--- src/rtl/mul_pkg.sv ---
// Shared types for the signed multiply sequencer.
// State encoding, default width and flag positions.
package mul_pkg;

  localparam int WIDTH = 32;

  localparam int FLAG_OVF  = 0;
  localparam int FLAG_NEG  = 1;
  localparam int FLAG_ZERO = 2;

  typedef enum logic [2:0] {
    S_IDLE,
    S_ISSUE,
    S_WAIT,
    S_FIX,
    S_RESP
  } state_t;

endpackage

--- src/rtl/signed_mul_sequencer_if.sv ---
// Request, multiplier and response signals of the sequencer.
// slave = sequencer side, master = requester/multiplier side.
interface signed_mul_sequencer_if #(
  parameter int W = mul_pkg::WIDTH
) ();

  logic           req_valid;
  logic           req_ready;
  logic           req_signed;
  logic [W-1:0]   req_a;
  logic [W-1:0]   req_b;

  logic           mul_start;
  logic [W-1:0]   mul_multiplier;
  logic [W-1:0]   mul_multiplicand;
  logic [2*W-1:0] mul_result;
  logic           mul_done;

  logic           rsp_valid;
  logic           rsp_ready;
  logic [2*W-1:0] rsp_product;
  logic [0:2]     rsp_flags;

  modport slave (
    input  req_valid, req_signed, req_a, req_b,
    output req_ready,
    output mul_start, mul_multiplier, mul_multiplicand,
    input  mul_result, mul_done,
    output rsp_valid, rsp_product, rsp_flags,
    input  rsp_ready
  );

  modport master (
    output req_valid, req_signed, req_a, req_b,
    input  req_ready,
    input  mul_start, mul_multiplier, mul_multiplicand,
    output mul_result, mul_done,
    input  rsp_valid, rsp_product, rsp_flags,
    output rsp_ready
  );

endinterface

--- src/rtl/mul_sign_fix.sv ---
// Conditional two's-complement negate.
// The most negative value maps onto itself.
module mul_sign_fix #(
  parameter int N = 32
) (
  input  logic [N-1:0] value,
  input  logic         sel,
  output logic [N-1:0] result
);

  localparam logic [N-1:0] ONE = 1;

  assign result = sel ? (~value + ONE) : value;

endmodule

--- src/rtl/signed_mul_sequencer.sv ---
// Signed/unsigned front and back end around the
// unsigned start/done Multiplier.
module signed_mul_sequencer #(
  parameter int WIDTH = mul_pkg::WIDTH
) (
  input logic clock,
  input logic reset,
  signed_mul_sequencer_if.slave bus
);

  import mul_pkg::*;

  localparam int P = 2 * WIDTH;

  state_t state;
  state_t state_nx;

  logic req_rdy;
  logic start;
  logic rsp_vld;
  logic take_req;
  logic take_res;
  logic load_rsp;

  logic sel_a;
  logic sel_b;
  logic [WIDTH-1:0] mag_a;
  logic [WIDTH-1:0] mag_b;
  logic [WIDTH-1:0] op_a;
  logic [WIDTH-1:0] op_b;

  logic sign;
  logic is_signed;
  logic [P-1:0] result;
  logic [P-1:0] product;
  logic [P-1:0] rsp_prod;
  logic [0:2] flags;
  logic [0:2] rsp_flg;
  logic [WIDTH:0] top;

  assign sel_a = bus.req_signed & bus.req_a[WIDTH-1];
  assign sel_b = bus.req_signed & bus.req_b[WIDTH-1];

  mul_sign_fix #(.N(WIDTH)) u_fix_a (
    .value  (bus.req_a),
    .sel    (sel_a),
    .result (mag_a)
  );

  mul_sign_fix #(.N(WIDTH)) u_fix_b (
    .value  (bus.req_b),
    .sel    (sel_b),
    .result (mag_b)
  );

  mul_sign_fix #(.N(P)) u_fix_p (
    .value  (result),
    .sel    (sign),
    .result (product)
  );

  // state register
  always_ff @(posedge clock or posedge reset) begin
    if (reset) state <= S_IDLE;
    else       state <= state_nx;
  end

  // next state and handshake strobes
  always_comb begin
    state_nx = state;
    req_rdy  = 1'b0;
    start    = 1'b0;
    rsp_vld  = 1'b0;
    take_req = 1'b0;
    take_res = 1'b0;
    load_rsp = 1'b0;
    unique case (state)
      S_IDLE: begin
        req_rdy = !reset;
        if (bus.req_valid && !reset) begin
          take_req = 1'b1;
          state_nx = S_ISSUE;
        end
      end
      S_ISSUE: begin
        start = 1'b1;
        if (!bus.mul_done) state_nx = S_WAIT;
      end
      S_WAIT: begin
        if (bus.mul_done) begin
          take_res = 1'b1;
          state_nx = S_FIX;
        end
      end
      S_FIX: begin
        load_rsp = 1'b1;
        state_nx = S_RESP;
      end
      S_RESP: begin
        rsp_vld = 1'b1;
        if (bus.rsp_ready) state_nx = S_IDLE;
      end
      default: state_nx = S_IDLE;
    endcase
  end

  // operand magnitudes and result sign
  always_ff @(posedge clock or posedge reset) begin
    if (reset) begin
      op_a      <= '0;
      op_b      <= '0;
      sign      <= 1'b0;
      is_signed <= 1'b0;
    end else if (take_req) begin
      op_a      <= mag_a;
      op_b      <= mag_b;
      sign      <= bus.req_signed &
                   (bus.req_a[WIDTH-1] ^ bus.req_b[WIDTH-1]);
      is_signed <= bus.req_signed;
    end
  end

  // raw unsigned product, only once done returns high in WAIT
  always_ff @(posedge clock or posedge reset) begin
    if (reset)         result <= '0;
    else if (take_res) result <= bus.mul_result;
  end

  // condition flags on the sign-corrected product
  always_comb begin
    flags = '0;
    top   = product[P-1:WIDTH-1];
    flags[FLAG_ZERO] = (product == '0);
    flags[FLAG_NEG]  = is_signed & product[P-1];
    if (is_signed) flags[FLAG_OVF] = !((&top) | (~|top));
    else           flags[FLAG_OVF] = |product[P-1:WIDTH];
  end

  // response registers, held through RESP
  always_ff @(posedge clock or posedge reset) begin
    if (reset) begin
      rsp_prod <= '0;
      rsp_flg  <= '0;
    end else if (load_rsp) begin
      rsp_prod <= product;
      rsp_flg  <= flags;
    end
  end

  assign bus.req_ready        = req_rdy;
  assign bus.mul_start        = start;
  assign bus.mul_multiplier   = op_a;
  assign bus.mul_multiplicand = op_b;
  assign bus.rsp_valid        = rsp_vld;
  assign bus.rsp_product      = rsp_prod;
  assign bus.rsp_flags        = rsp_flg;

endmodule

--- src/flat_wrapper.sv ---
// flat-port wrapper written by rule: the top's interface ports become plain ports
module signed_mul_sequencer_flat import mul_pkg::*;
#(
  parameter int WIDTH = mul_pkg::WIDTH
)
  (clock, reset, bus_req_valid, bus_req_signed, bus_req_a, bus_req_b, bus_req_ready, bus_mul_start, bus_mul_multiplier, bus_mul_multiplicand, bus_mul_result, bus_mul_done, bus_rsp_valid, bus_rsp_product, bus_rsp_flags, bus_rsp_ready);
  signed_mul_sequencer_if #(.W((32))) bus_i ();
  input logic clock;
  input logic reset;
  input wire logic [$bits(bus_i.req_valid)-1:0] bus_req_valid;
  input wire logic [$bits(bus_i.req_signed)-1:0] bus_req_signed;
  input wire logic [$bits(bus_i.req_a)-1:0] bus_req_a;
  input wire logic [$bits(bus_i.req_b)-1:0] bus_req_b;
  output wire logic [$bits(bus_i.req_ready)-1:0] bus_req_ready;
  output wire logic [$bits(bus_i.mul_start)-1:0] bus_mul_start;
  output wire logic [$bits(bus_i.mul_multiplier)-1:0] bus_mul_multiplier;
  output wire logic [$bits(bus_i.mul_multiplicand)-1:0] bus_mul_multiplicand;
  input wire logic [$bits(bus_i.mul_result)-1:0] bus_mul_result;
  input wire logic [$bits(bus_i.mul_done)-1:0] bus_mul_done;
  output wire logic [$bits(bus_i.rsp_valid)-1:0] bus_rsp_valid;
  output wire logic [$bits(bus_i.rsp_product)-1:0] bus_rsp_product;
  output wire logic [$bits(bus_i.rsp_flags)-1:0] bus_rsp_flags;
  input wire logic [$bits(bus_i.rsp_ready)-1:0] bus_rsp_ready;
  assign bus_i.req_valid = bus_req_valid;
  assign bus_i.req_signed = bus_req_signed;
  assign bus_i.req_a = bus_req_a;
  assign bus_i.req_b = bus_req_b;
  assign bus_req_ready = bus_i.req_ready;
  assign bus_mul_start = bus_i.mul_start;
  assign bus_mul_multiplier = bus_i.mul_multiplier;
  assign bus_mul_multiplicand = bus_i.mul_multiplicand;
  assign bus_i.mul_result = bus_mul_result;
  assign bus_i.mul_done = bus_mul_done;
  assign bus_rsp_valid = bus_i.rsp_valid;
  assign bus_rsp_product = bus_i.rsp_product;
  assign bus_rsp_flags = bus_i.rsp_flags;
  assign bus_i.rsp_ready = bus_rsp_ready;
  signed_mul_sequencer #(.WIDTH(WIDTH)) u_core (.clock(clock), .reset(reset), .bus(bus_i));
endmodule
--- config.mk ---
export PLATFORM = asap7
export DESIGN_NAME = signed_mul_sequencer_flat
export DESIGN_NICKNAME = d
export VERILOG_FILES = /design/src/rtl/mul_pkg.sv /design/src/rtl/signed_mul_sequencer_if.sv /design/src/rtl/mul_sign_fix.sv /design/src/rtl/signed_mul_sequencer.sv /design/src/flat_wrapper.sv
export SDC_FILE = /design/constraint.sdc
export NUM_CORES = 1
export LEC_CHECK = 0
export BUFFER_PORTS_ARGS = -buffer_cell BUFx2_ASAP7_75t_R
export CORE_MARGIN = 1.2
export CORE_UTILIZATION = 35
export CORNER = BC
export CTS_CLUSTER_DIAMETER = 10
export DETAILED_ROUTE_END_ITERATION = 16
export GPL_ROUTABILITY_DRIVEN = 0
export GPL_TIMING_DRIVEN = 0
export PLACE_DENSITY = 0.59
export SLEW_MARGIN = 20
export SYNTH_ARGS = -nofsm -noshare
export SYNTH_HDL_FRONTEND = slang
export SYNTH_SLANG_ARGS = --single-unit
--- constraint.sdc ---
# times in ps, capacitances in fF
create_clock -name clock -period 1750 [get_ports clock]
set_clock_uncertainty 5 [all_clocks]
set_input_delay 0 -clock clock [delete_from_list [all_inputs] [get_ports clock]]
set_output_delay 0 -clock clock [all_outputs]
set_load 10 [all_outputs]
* After elaboration in Yosys (flattened, before gate mapping)
Cells that the tools add are included.
** Word-level totals
- Register bits after elaboration :: 200
- Bits of input ports :: 134
- Output and inout port bits :: 134
- Logic and storage cells :: 55
** Operators by class
- Add/subtract/negate cells :: 3
- Equality and inequality tests :: 8
- Muxes and demuxes :: 17
- Bitwise logic cells :: 9
- Reductions and logical operators :: 10
** Operator list (count)
- 32-bit by 1-bit adder with 32-bit output (second input constant) :: 2
- 64-bit by 1-bit adder with 64-bit output (second input constant) :: 1
- 64-bit logical NOT :: 1
- 32-bit 2-to-1 mux :: 2
- 64-bit 2-to-1 mux :: 1
- 32-bit inverter :: 2
- 64-bit inverter :: 1
- 33-bit AND reduction :: 1
- 33-bit OR reduction :: 1
- 32-bit OR reduction :: 1
- 3-bit one-hot mux with 5 select lines :: 1
- 3-bit 2-to-1 mux :: 4
- 1-bit 2-to-1 mux :: 9
- 3-bit by 2-bit equality test with 1-bit output (second input constant) :: 2
- 2-bit != test (second input constant) :: 3
- 1-bit bitwise AND :: 4
- 4-bit AND reduction :: 1
- 3-bit by 1-bit equality test with 1-bit output (second input constant) :: 1
- 3-bit equality test (second input constant) :: 1
- 1-bit logical NOT :: 3
- 3-bit logical NOT :: 1
- 2-bit by 1-bit != test with 1-bit output (second input constant) :: 1
- 1-bit logical AND :: 1
- 1-bit OR :: 1
- 1-bit bitwise XOR :: 1

* Longest topological paths before layout
Gate-level depths: netlist (run 1).
- Word-level depth :: 8
- Gate-level depth with buffers :: 12
- Gate-level depth less buffers :: 9

* By module
From an unflattened synthesis (run 1), not the netlist that was laid out.
** Unflattened totals
- Cells, all modules :: 1358
- Area total of the unflattened synthesis :: 186.026 um^2
** By module, submodules not included
- signed_mul_sequencer :: instances 1, cells each 900, area an instance 131.235 um^2, sequential area each 75.816 um^2
- mul_sign_fix at u_core.u_fix_p :: instances 1, cells each 242, area an instance 28.169 um^2, sequential area each 0.000 um^2
- mul_sign_fix at u_core.u_fix_a ... :: instances 2, cells each 108, area an instance 13.312 um^2, sequential area each 0.000 um^2

* Worst setup path before layout (run 1)
No wires, ideal clock.
- Path type :: input to register
- Start :: input port reset
- End :: register u_core.op_b[31], in the netlist u_core.bus.mul_multiplicand[31]
- Library setup time :: 14.8 ps
- Arrival :: 585.4 ps
- Data required time :: 1730.2 ps
- Slack :: 1144.7 ps
- Stages on the path :: 7
- Path buffers :: 2
- Cells stage by stage :: INVx1 AND4x1 BUFx2 AND2x2 BUFx2 AND3x1 AO21x1
** Between the ends
- Longest elaborated chain between the ends :: 4
** RTL lines
- from (decl) :: line flat_wrapper.sv:9 : input logic reset;
- 1-bit logical NOT (no source line)
- 1-bit logical AND :: line signed_mul_sequencer.sv:80 : if (bus.req_valid && !reset) begin
- 1-bit 2-to-1 mux :: line signed_mul_sequencer.sv:80
- 1-bit 2-to-1 mux :: line signed_mul_sequencer.sv:77 : unique case (state)
- to (signal assigned) :: line signed_mul_sequencer.sv:116 : op_b <= mag_b;
- to (decl) :: line signed_mul_sequencer.sv:30 : logic [WIDTH-1:0] op_b;
Every way passes these cells.
A chain may end at the register's enable or synchronous reset.

* Worst setup path after layout (run 1)
- Start :: register u_core.result[0]
- End :: register u_core.rsp_flg, in the netlist u_core.bus.rsp_flags[2]
** Between the ends
- Longest elaborated chain between the ends :: 4
** RTL lines
- from (decl) :: line signed_mul_sequencer.sv:34 : logic [P-1:0] result;
- from (signal assigned) :: line signed_mul_sequencer.sv:126 : else if (take_res) result <= bus.mul_result;
- 64-bit inverter :: line mul_sign_fix.sv:13 : assign result = sel ? (~value + ONE) : value;
- 64-bit by 1-bit adder with 64-bit output :: line mul_sign_fix.sv:13
- 64-bit 2-to-1 mux (*) :: line mul_sign_fix.sv:13
- 64-bit logical NOT (*) :: line signed_mul_sequencer.sv:133 : flags[FLAG_ZERO] = (product == '0);
- to (signal assigned) :: line signed_mul_sequencer.sv:146 : rsp_flg <= flags;
- to (decl) :: line signed_mul_sequencer.sv:38 : logic [0:2] rsp_flg;
Mark *: on every way between the ends. The rest lies on a longest branch, timed or not.

==> results.toml, run 1 <==
[timing]
relSlewSlack = 0.6004
max_slew.worst_pin.slew_ps = 127.9
setup_tns_ps = 0
rsz0062_at_grt = "no"
post-route-period-util = 0.2044
hold_viol = 0
fin_ws_ps = 1392
max_freq_mhz = 2796
setup_viol_count_final = 0
finalMaxSlewViolations = 0
finalCriticalPeriod_ps = 357.6

[synthesis]
synth_area_leaders = "DFFASRHQNx1 42%, OA21x2 8.8%, AO21x1 7.1%"
syn_avg_cell_area_um2 = 0.1377
yosys.area.top_type_share = 0.4186
yosys_warnings = 1
yosysTopAreaCell = "DFFASRHQNx1"
synth_cells = 1315
yosysSeqAreaShare = 0.4186
synth-async-reset-ratio = 1.000
netlist_area_um2 = 181.1
yosysUniqueCellTypes = 35
ys_ff_latch = 200
synth_ff_type = "DFFASRHQNx1"

[route]
firstDrtPassIters = 4
via_count = 17171
ant_nets = 0
routed_wl_um = 5753
drc = 0
via_per_inst = 6.571
drtIter0Drc = 250
wl_per_cell_um = 2.202

[clocking]
post_cts.repair.setup_buffers = 0
post_cts_resized = 0
cts.sinks = 200
clock_path_buffers = 2
cts_buffers = 17
cts_tree = "done"
cts_root_buf = "BUFx8"
clk_pin_slew_worst_paths_ps = 12
insertion_delay_ps = 68
cts_max_level = 4

[setup_path]
ff2ff_path_depth = 11
critPathMaxFanout = 10
max_stage_delay_ps = 40
crit_buf_inv = 3
cp.required_ps = 1792
cp-end-kind = "register"
cp_cell_sequence = "BUFx2, AND4x1, AND3x1, BUFx2, BUFx3, NOR3x1, OR5x1, OR4x1, OR4x1, OR5x1, OAI22x1"
reg2reg_from = "u_core.result[0]"
slowest_stage = "OR5x1"
critPathKind = "register to register"
rrSetupSlack_ps = 1392
rr_endpoint = "u_core.bus.rsp_flags[2]"
crit_arrival_ps = 399
cpLargestDelayFamily = "simple AND/OR/NAND/NOR gates"
start_kind = "register"

[global_route]
grt_pass1_vias = 15075
grt_start_max_net_pins = 47
track_usage = 0.1044
gr-total-overflow = 0
grt_pass1_wl_um = 8325

[cells_and_area]
area_delta_synth_final_pct = 48.71
num_antenna_cells = 0
fill_cells = 2680
nets = 2568
final_common_cell = "BUFx2"
drive_above_1_share = 0.5631
final_cell_mix = "978 x BUFx2, 200 x DFFASRHQNx1, 200 x TIEHIx1, 156 x OA21x2"

[power]
max-vdd-ir-drop_uv = 1610
combPwrFrac = 0.610
clock_power_share = 0.129
p_seq_frac = 0.261
leakage_uw = 0.1493
p_sw_uw = 602.1
power.internal_uw = 764.6
power_density_nw_per_um2 = 5075
swShare = 0.4405

[hold_path]
hold_start = "bus_mul_result[58]"
holdPathEnd = "u_core.result[58]"
hold_depth = 7
hp-class = "primary input to register"

[floorplan]
start_util = 0.3564
die_x_um = 25.15
fp.dieH_um = 25.15
dieArea_um2 = 632.4
ios = 268
core_um2 = 508.3
num_rows = 83

[place]
dp_hpwl_um = 4132
place_ws_ps = 1397
portBuffers = 265

[flow_run]
maxCapViolations = 0

[run_status]
status = "finished clean"
-- metrics by stage --
stage	instance area [um2]	instances	hold slack [ps]	total power, uW	util
finish	269.4	2613	2.664	1367	0.5299
global route	269.4	2613	-0.008125	1408	0.5299
CTS	252.4	2380	-38.66	1348	0.4965
detailed placement	215.6	1950	9.698	1100	0.4242
global placement	214.0	1945	11.55	1101	0.4210
floorplan	189.8	1514	-0.2252	959.8	-
-- layout make-up --
class / instances / area (um2) / area share
tap: 166 / 4.841 / 0.01797
timing repair buffer: 901 / 66.92 / 0.2485
inverter: 147 / 6.459 / 0.02398
tie: 200 / 8.748 / 0.03248
sequential: 200 / 75.82 / 0.2815
buffer: 85 / 6.299 / 0.02338
clock inverter: 14 / 2.245 / 0.008336
clock buffer: 18 / 5.482 / 0.02035
multi-input combinational: 882 / 92.54 / 0.3436
-- cell usage after synthesis, drive strengths merged (3+ instances only) --
cell       number
OR3            32
XOR2           63
XNOR2          35
AND5           29
AND4           65
INV           147
OR2             5
AOI211          5
AOI21          18
AO31            6
OAI21          21
AND2           84
BUF            85
AND3           53
DFFASRHQN     200
NAND2         107
NAND3           3
OA21          156
AO21          146
OR5             9
OR4            24
NOR2           13
-- worst max-delay path by stage --
stage                          start                               to  slack (ps)  depth (start not counted)
floorplan                      reset  u_core.bus.mul_multiplicand[31]        1145                          7
global placement               reset  u_core.bus.mul_multiplicand[31]         978                          8
detailed placement  u_core.result[0]          u_core.bus.rsp_flags[2]        1397                         11
CTS                 u_core.result[0]          u_core.bus.rsp_flags[2]        1391                         11
global route        u_core.result[0]          u_core.bus.rsp_flags[2]        1383                         11
finish              u_core.result[0]          u_core.bus.rsp_flags[2]        1392                         11
-- logic make-up after synthesis --
group | synth area share
AOI/OAI and AO/OA | 0.2015
xor gates and xnor gates | 0.08694
buffers and inverters | 0.07027
DFF | 0.4186
other | 0.0002415
and+or+nand+nor | 0.2225
-- per-layer routing --
layer / wire length [um] / global-route usage / vias to the layer above
M3: 2993 / 0.2198 / 1109
M6: 0 / 0 / 0
M5: 187 / 0.03039 / 0
M1: - / - / 6518
M4: 616 / 0.04670 / 174
M2: 1956 / 0.2119 / 9370
M7: 0 / 0 / -
-- power by group through the flow --
| stage | Clock, uW | Sequential (uW) | Combinational (uW) |
|---|---|---|---|
| after floorplan | 0 | 352 | 608 |
| after global placement | 0 | 364 | 737 |
| after detailed placement | 0 | 359 | 741 |
| after CTS | 179 | 355 | 814 |
| after global routing | 184 | 360 | 864 |
| final | 176 | 356 | 834 |
-- flip-flops by register name, indices dropped and copies added, names as in the netlist --
register and cells:
u_core.state 3, u_core.sign 1, u_core.bus.mul_multiplicand 32, u_core.bus.rsp_flags 3, u_core.is_signed 1, u_core.bus.mul_multiplier 32, u_core.bus.rsp_product 64, u_core.result 64
-- worst register-to-register path, stage by stage (launching register included) --
cell and delay, ps:
DFFASRHQNx1 39, BUFx2 22, AND4x1 37, AND3x1 23, BUFx2 23, BUFx3 28
NOR3x1 18, OR5x1 40, OR4x1 29, OR4x1 27, OR5x1 38, OAI22x1 14
-- repair_timing --
| action | CTS | global route |
|---|---|---|
| setup endpoints to repair | 0 | 0 |
| hold endpoints to repair | 219 | 95 |
| hold buffers | 398 | 233 |
(Power assumes the default switching activity.)
==> inputs of run 2 (changes only) <==
- ABC_AREA: default -> 1
- clock period: 1750 -> 367 ps (I/O delays scaled with it)
==> results.toml, run 2 <==
[run_status]
status = "finished clean"

[timing]
relSlewSlack = 0.5064
max_freq_mhz = 2945
fin_ws_ps = 27.43
setup_viol_count_final = 0
post-route-period-util = 0.9253
rsz0062_at_grt = "no"
finalCriticalPeriod_ps = 339.6
max_slew.worst_pin.slew_ps = 158.0
hold_viol = 0
finalMaxSlewViolations = 0

[clocking]
cts.sinks = 200
post_cts.repair.setup_buffers = 0
cts_root_buf = "BUFx8"
cts_max_level = 4
insertion_delay_ps = 70
cts_tree = "done"
cts_buffers = 17
post_cts_resized = 0
clock_path_buffers = 2
cts_hold_buf = 456
clk_pin_slew_worst_paths_ps = 12

[route]
via_per_inst = 6.132
via_count = 17757
ant_nets = 0
wl_per_cell_um = 2.054
drtIter0Drc = 272
firstDrtPassIters = 4
routed_wl_um = 5948
drc = 0

[setup_path]
crit_cells = 15
crit_arrival_ps = 379
start_kind = "register"
critPathKind = "register to register"
crit_buf_inv = 0
cp_cell_sequence = "NAND2x1, NOR2x2, NAND2x2, NOR2x2, NAND2x1, OAI21x1, XOR2x2, NOR2x1, NAND2x1, NOR2x1, NAND2x1, NOR2x1, NAND2x1, AOI21x1, AOI21x1"
max_stage_delay_ps = 56
ff2ff_path_depth = 15
slowest_stage = "DFFASRHQNx1"
rrSetupSlack_ps = 27
cpLargestDelayFamily = "simple AND/OR/NAND/NOR gates"
cp.required_ps = 406
cp-end-kind = "register"
crit_top_cell = "NAND2x1"
critPathMaxFanout = 7

[synthesis]
synth_area_leaders = "DFFASRHQNx1 37%, NOR2x1 12%, NAND2x1 11%"
netlist_area_um2 = 203.7
ys_ff_latch = 200
yosys.area.top_type_share = 0.3723
yosysUniqueCellTypes = 35
synth_ff_type = "DFFASRHQNx1"
synth.most_common_cell = "NOR2x1"
synth-async-reset-ratio = 1.000
synth_commonest_cells = "281 x NOR2x1, 260 x NAND2x1, 223 x INVx1"
yosysTopAreaCell = "DFFASRHQNx1"
synth_cells = 1587
yosys_warnings = 1
yosysSeqAreaShare = 0.3723
syn_avg_cell_area_um2 = 0.1283

[power]
power.internal_uw = 3734
clock_power_share = 0.127
power_density_nw_per_um2 = 24020
p_seq_frac = 0.253
p_sw_uw = 3282
combPwrFrac = 0.620
fin_total_pwr_uw = 7016
leakage_uw = 0.1576
swShare = 0.4677
max-vdd-ir-drop_uv = 6046

[place]
portBuffers = 266
dp_hpwl_um = 4467
place_ws_ps = 48.35

[cells_and_area]
area_delta_synth_final_pct = 43.41
drive_above_1_share = 0.4533
num_antenna_cells = 0
fill_cells = 3000
final_cell_mix = "955 x BUFx2, 281 x NOR2x1, 260 x NAND2x1, 222 x INVx1"
final_common_cell = "BUFx2"
nets = 2841

[global_route]
track_usage = 0.09911
gr-total-overflow = 0
grt_pass1_vias = 16344
grt_start_max_net_pins = 64
grt_pass1_wl_um = 8699

[flow_run]
maxCapViolations = 0

[floorplan]
start_util = 0.3567
core_um2 = 571.0
ios = 268
dieArea_um2 = 703.4
num_rows = 88
fp.dieH_um = 26.52
die_x_um = 26.52

[hold_path]
hold_depth = 7
hp-class = "primary input to register"
-- run 2: cell count changes after synthesis, sizes merged, moves of 17 or more --
cell,change
AND5,-28
NOR2,+276
AND2,-68
OA21,-95
AND4,-62
BUF,-18
NAND2,+165
INV,+79
NAND3,+19
OAI21,+30
XOR2,+17
OR3,-31
AND3,-19
-- run 2: routing by layer --
layer,wire length [um],vias to the layer above,global-route usage,part of all wire
M7,0,-,0,0
M6,0,0,0,0
M5,155,2,0.02579,0.026
M4,564,142,0.03453,0.095
M3,3011,930,0.2055,0.51
M2,2216,9753,0.2170,0.37
M1,-,6930,-,-
-- run 2: cell type report --
cell class / count / area (um2) / share of cell area
buffer: 67 / 5.103 / 0.01747
clock buffer: 23 / 6.474 / 0.02216
clock inverter: 9 / 1.545 / 0.005291
inverter: 226 / 10.02 / 0.03429
multi-input combinational: 1093 / 112.7 / 0.3860
sequential: 200 / 75.82 / 0.2596
tap: 176 / 5.132 / 0.01757
tie: 200 / 8.748 / 0.02995
timing repair buffer: 902 / 66.50 / 0.2277
-- run 2: per-stage QoR --
stage / hold WS, ps / utilization / area [um2] / TNS (ps) / std cells
3_3_place_gp: 11.50 / 0.4150 / 236.9 / -455.0 / 2228
3_5_place_dp: 5.265 / 0.4167 / 237.9 / 0 / 2231
2_1_floorplan: -2.099 / - / 212.4 / 0 / 1786
6_report: 1.074 / 0.5116 / 292.1 / 0 / 2896
4_1_cts: -39.15 / 0.4890 / 279.2 / 0 / 2719
5_1_grt: 0.1833 / 0.5116 / 292.1 / 0 / 2896
-- run 2: path summary, 6_finish.rpt --
check | startpoint | to
worst max-delay path | u_core.result[3] | u_core.bus.rsp_flags[0]
worst min-delay path | bus_mul_result[23] | u_core.result[23]
worst max register to register | u_core.result[3] | u_core.bus.rsp_flags[0]
worst min register to register | u_core.bus.rsp_product[44] | u_core.bus.rsp_product[44]
max in group asynchronous | reset | u_core.bus.rsp_product[24]
min in group asynchronous | reset | u_core.bus.rsp_product[63]
-- run 2: logic make-up (layout without fill, tap and decap cells) --
logic type	count (synthesis)	in the layout	synth area share
compound gates	296	296	0.1450
xor+xnor	128	128	0.1010
buf+inv	293	1227	0.07395
flops	200	200	0.3723
other cells	1	200	0.0002148
simple gates	669	669	0.3075
-- run 2: worst min-delay path: stages --
cell,delay (ps)
BUFx2,10
BUFx2,12
BUFx2,12
BUFx2,12
BUFx2,13
OA21x2,16
BUFx2,12
-- run 2: power groups by stage --
| stage | Clock (uW) | Combinational (uW) | Sequential [uW] |
|---|---|---|---|
| 6_report | 893 | 4350 | 1770 |
| 4_1_cts | 898 | 4290 | 1770 |
| 3_3_place_gp | 0 | 3900 | 1790 |
| 5_1_grt | 928 | 4500 | 1800 |
| 2_1_floorplan | 0 | 3270 | 1730 |
| 3_5_place_dp | 0 | 3920 | 1790 |
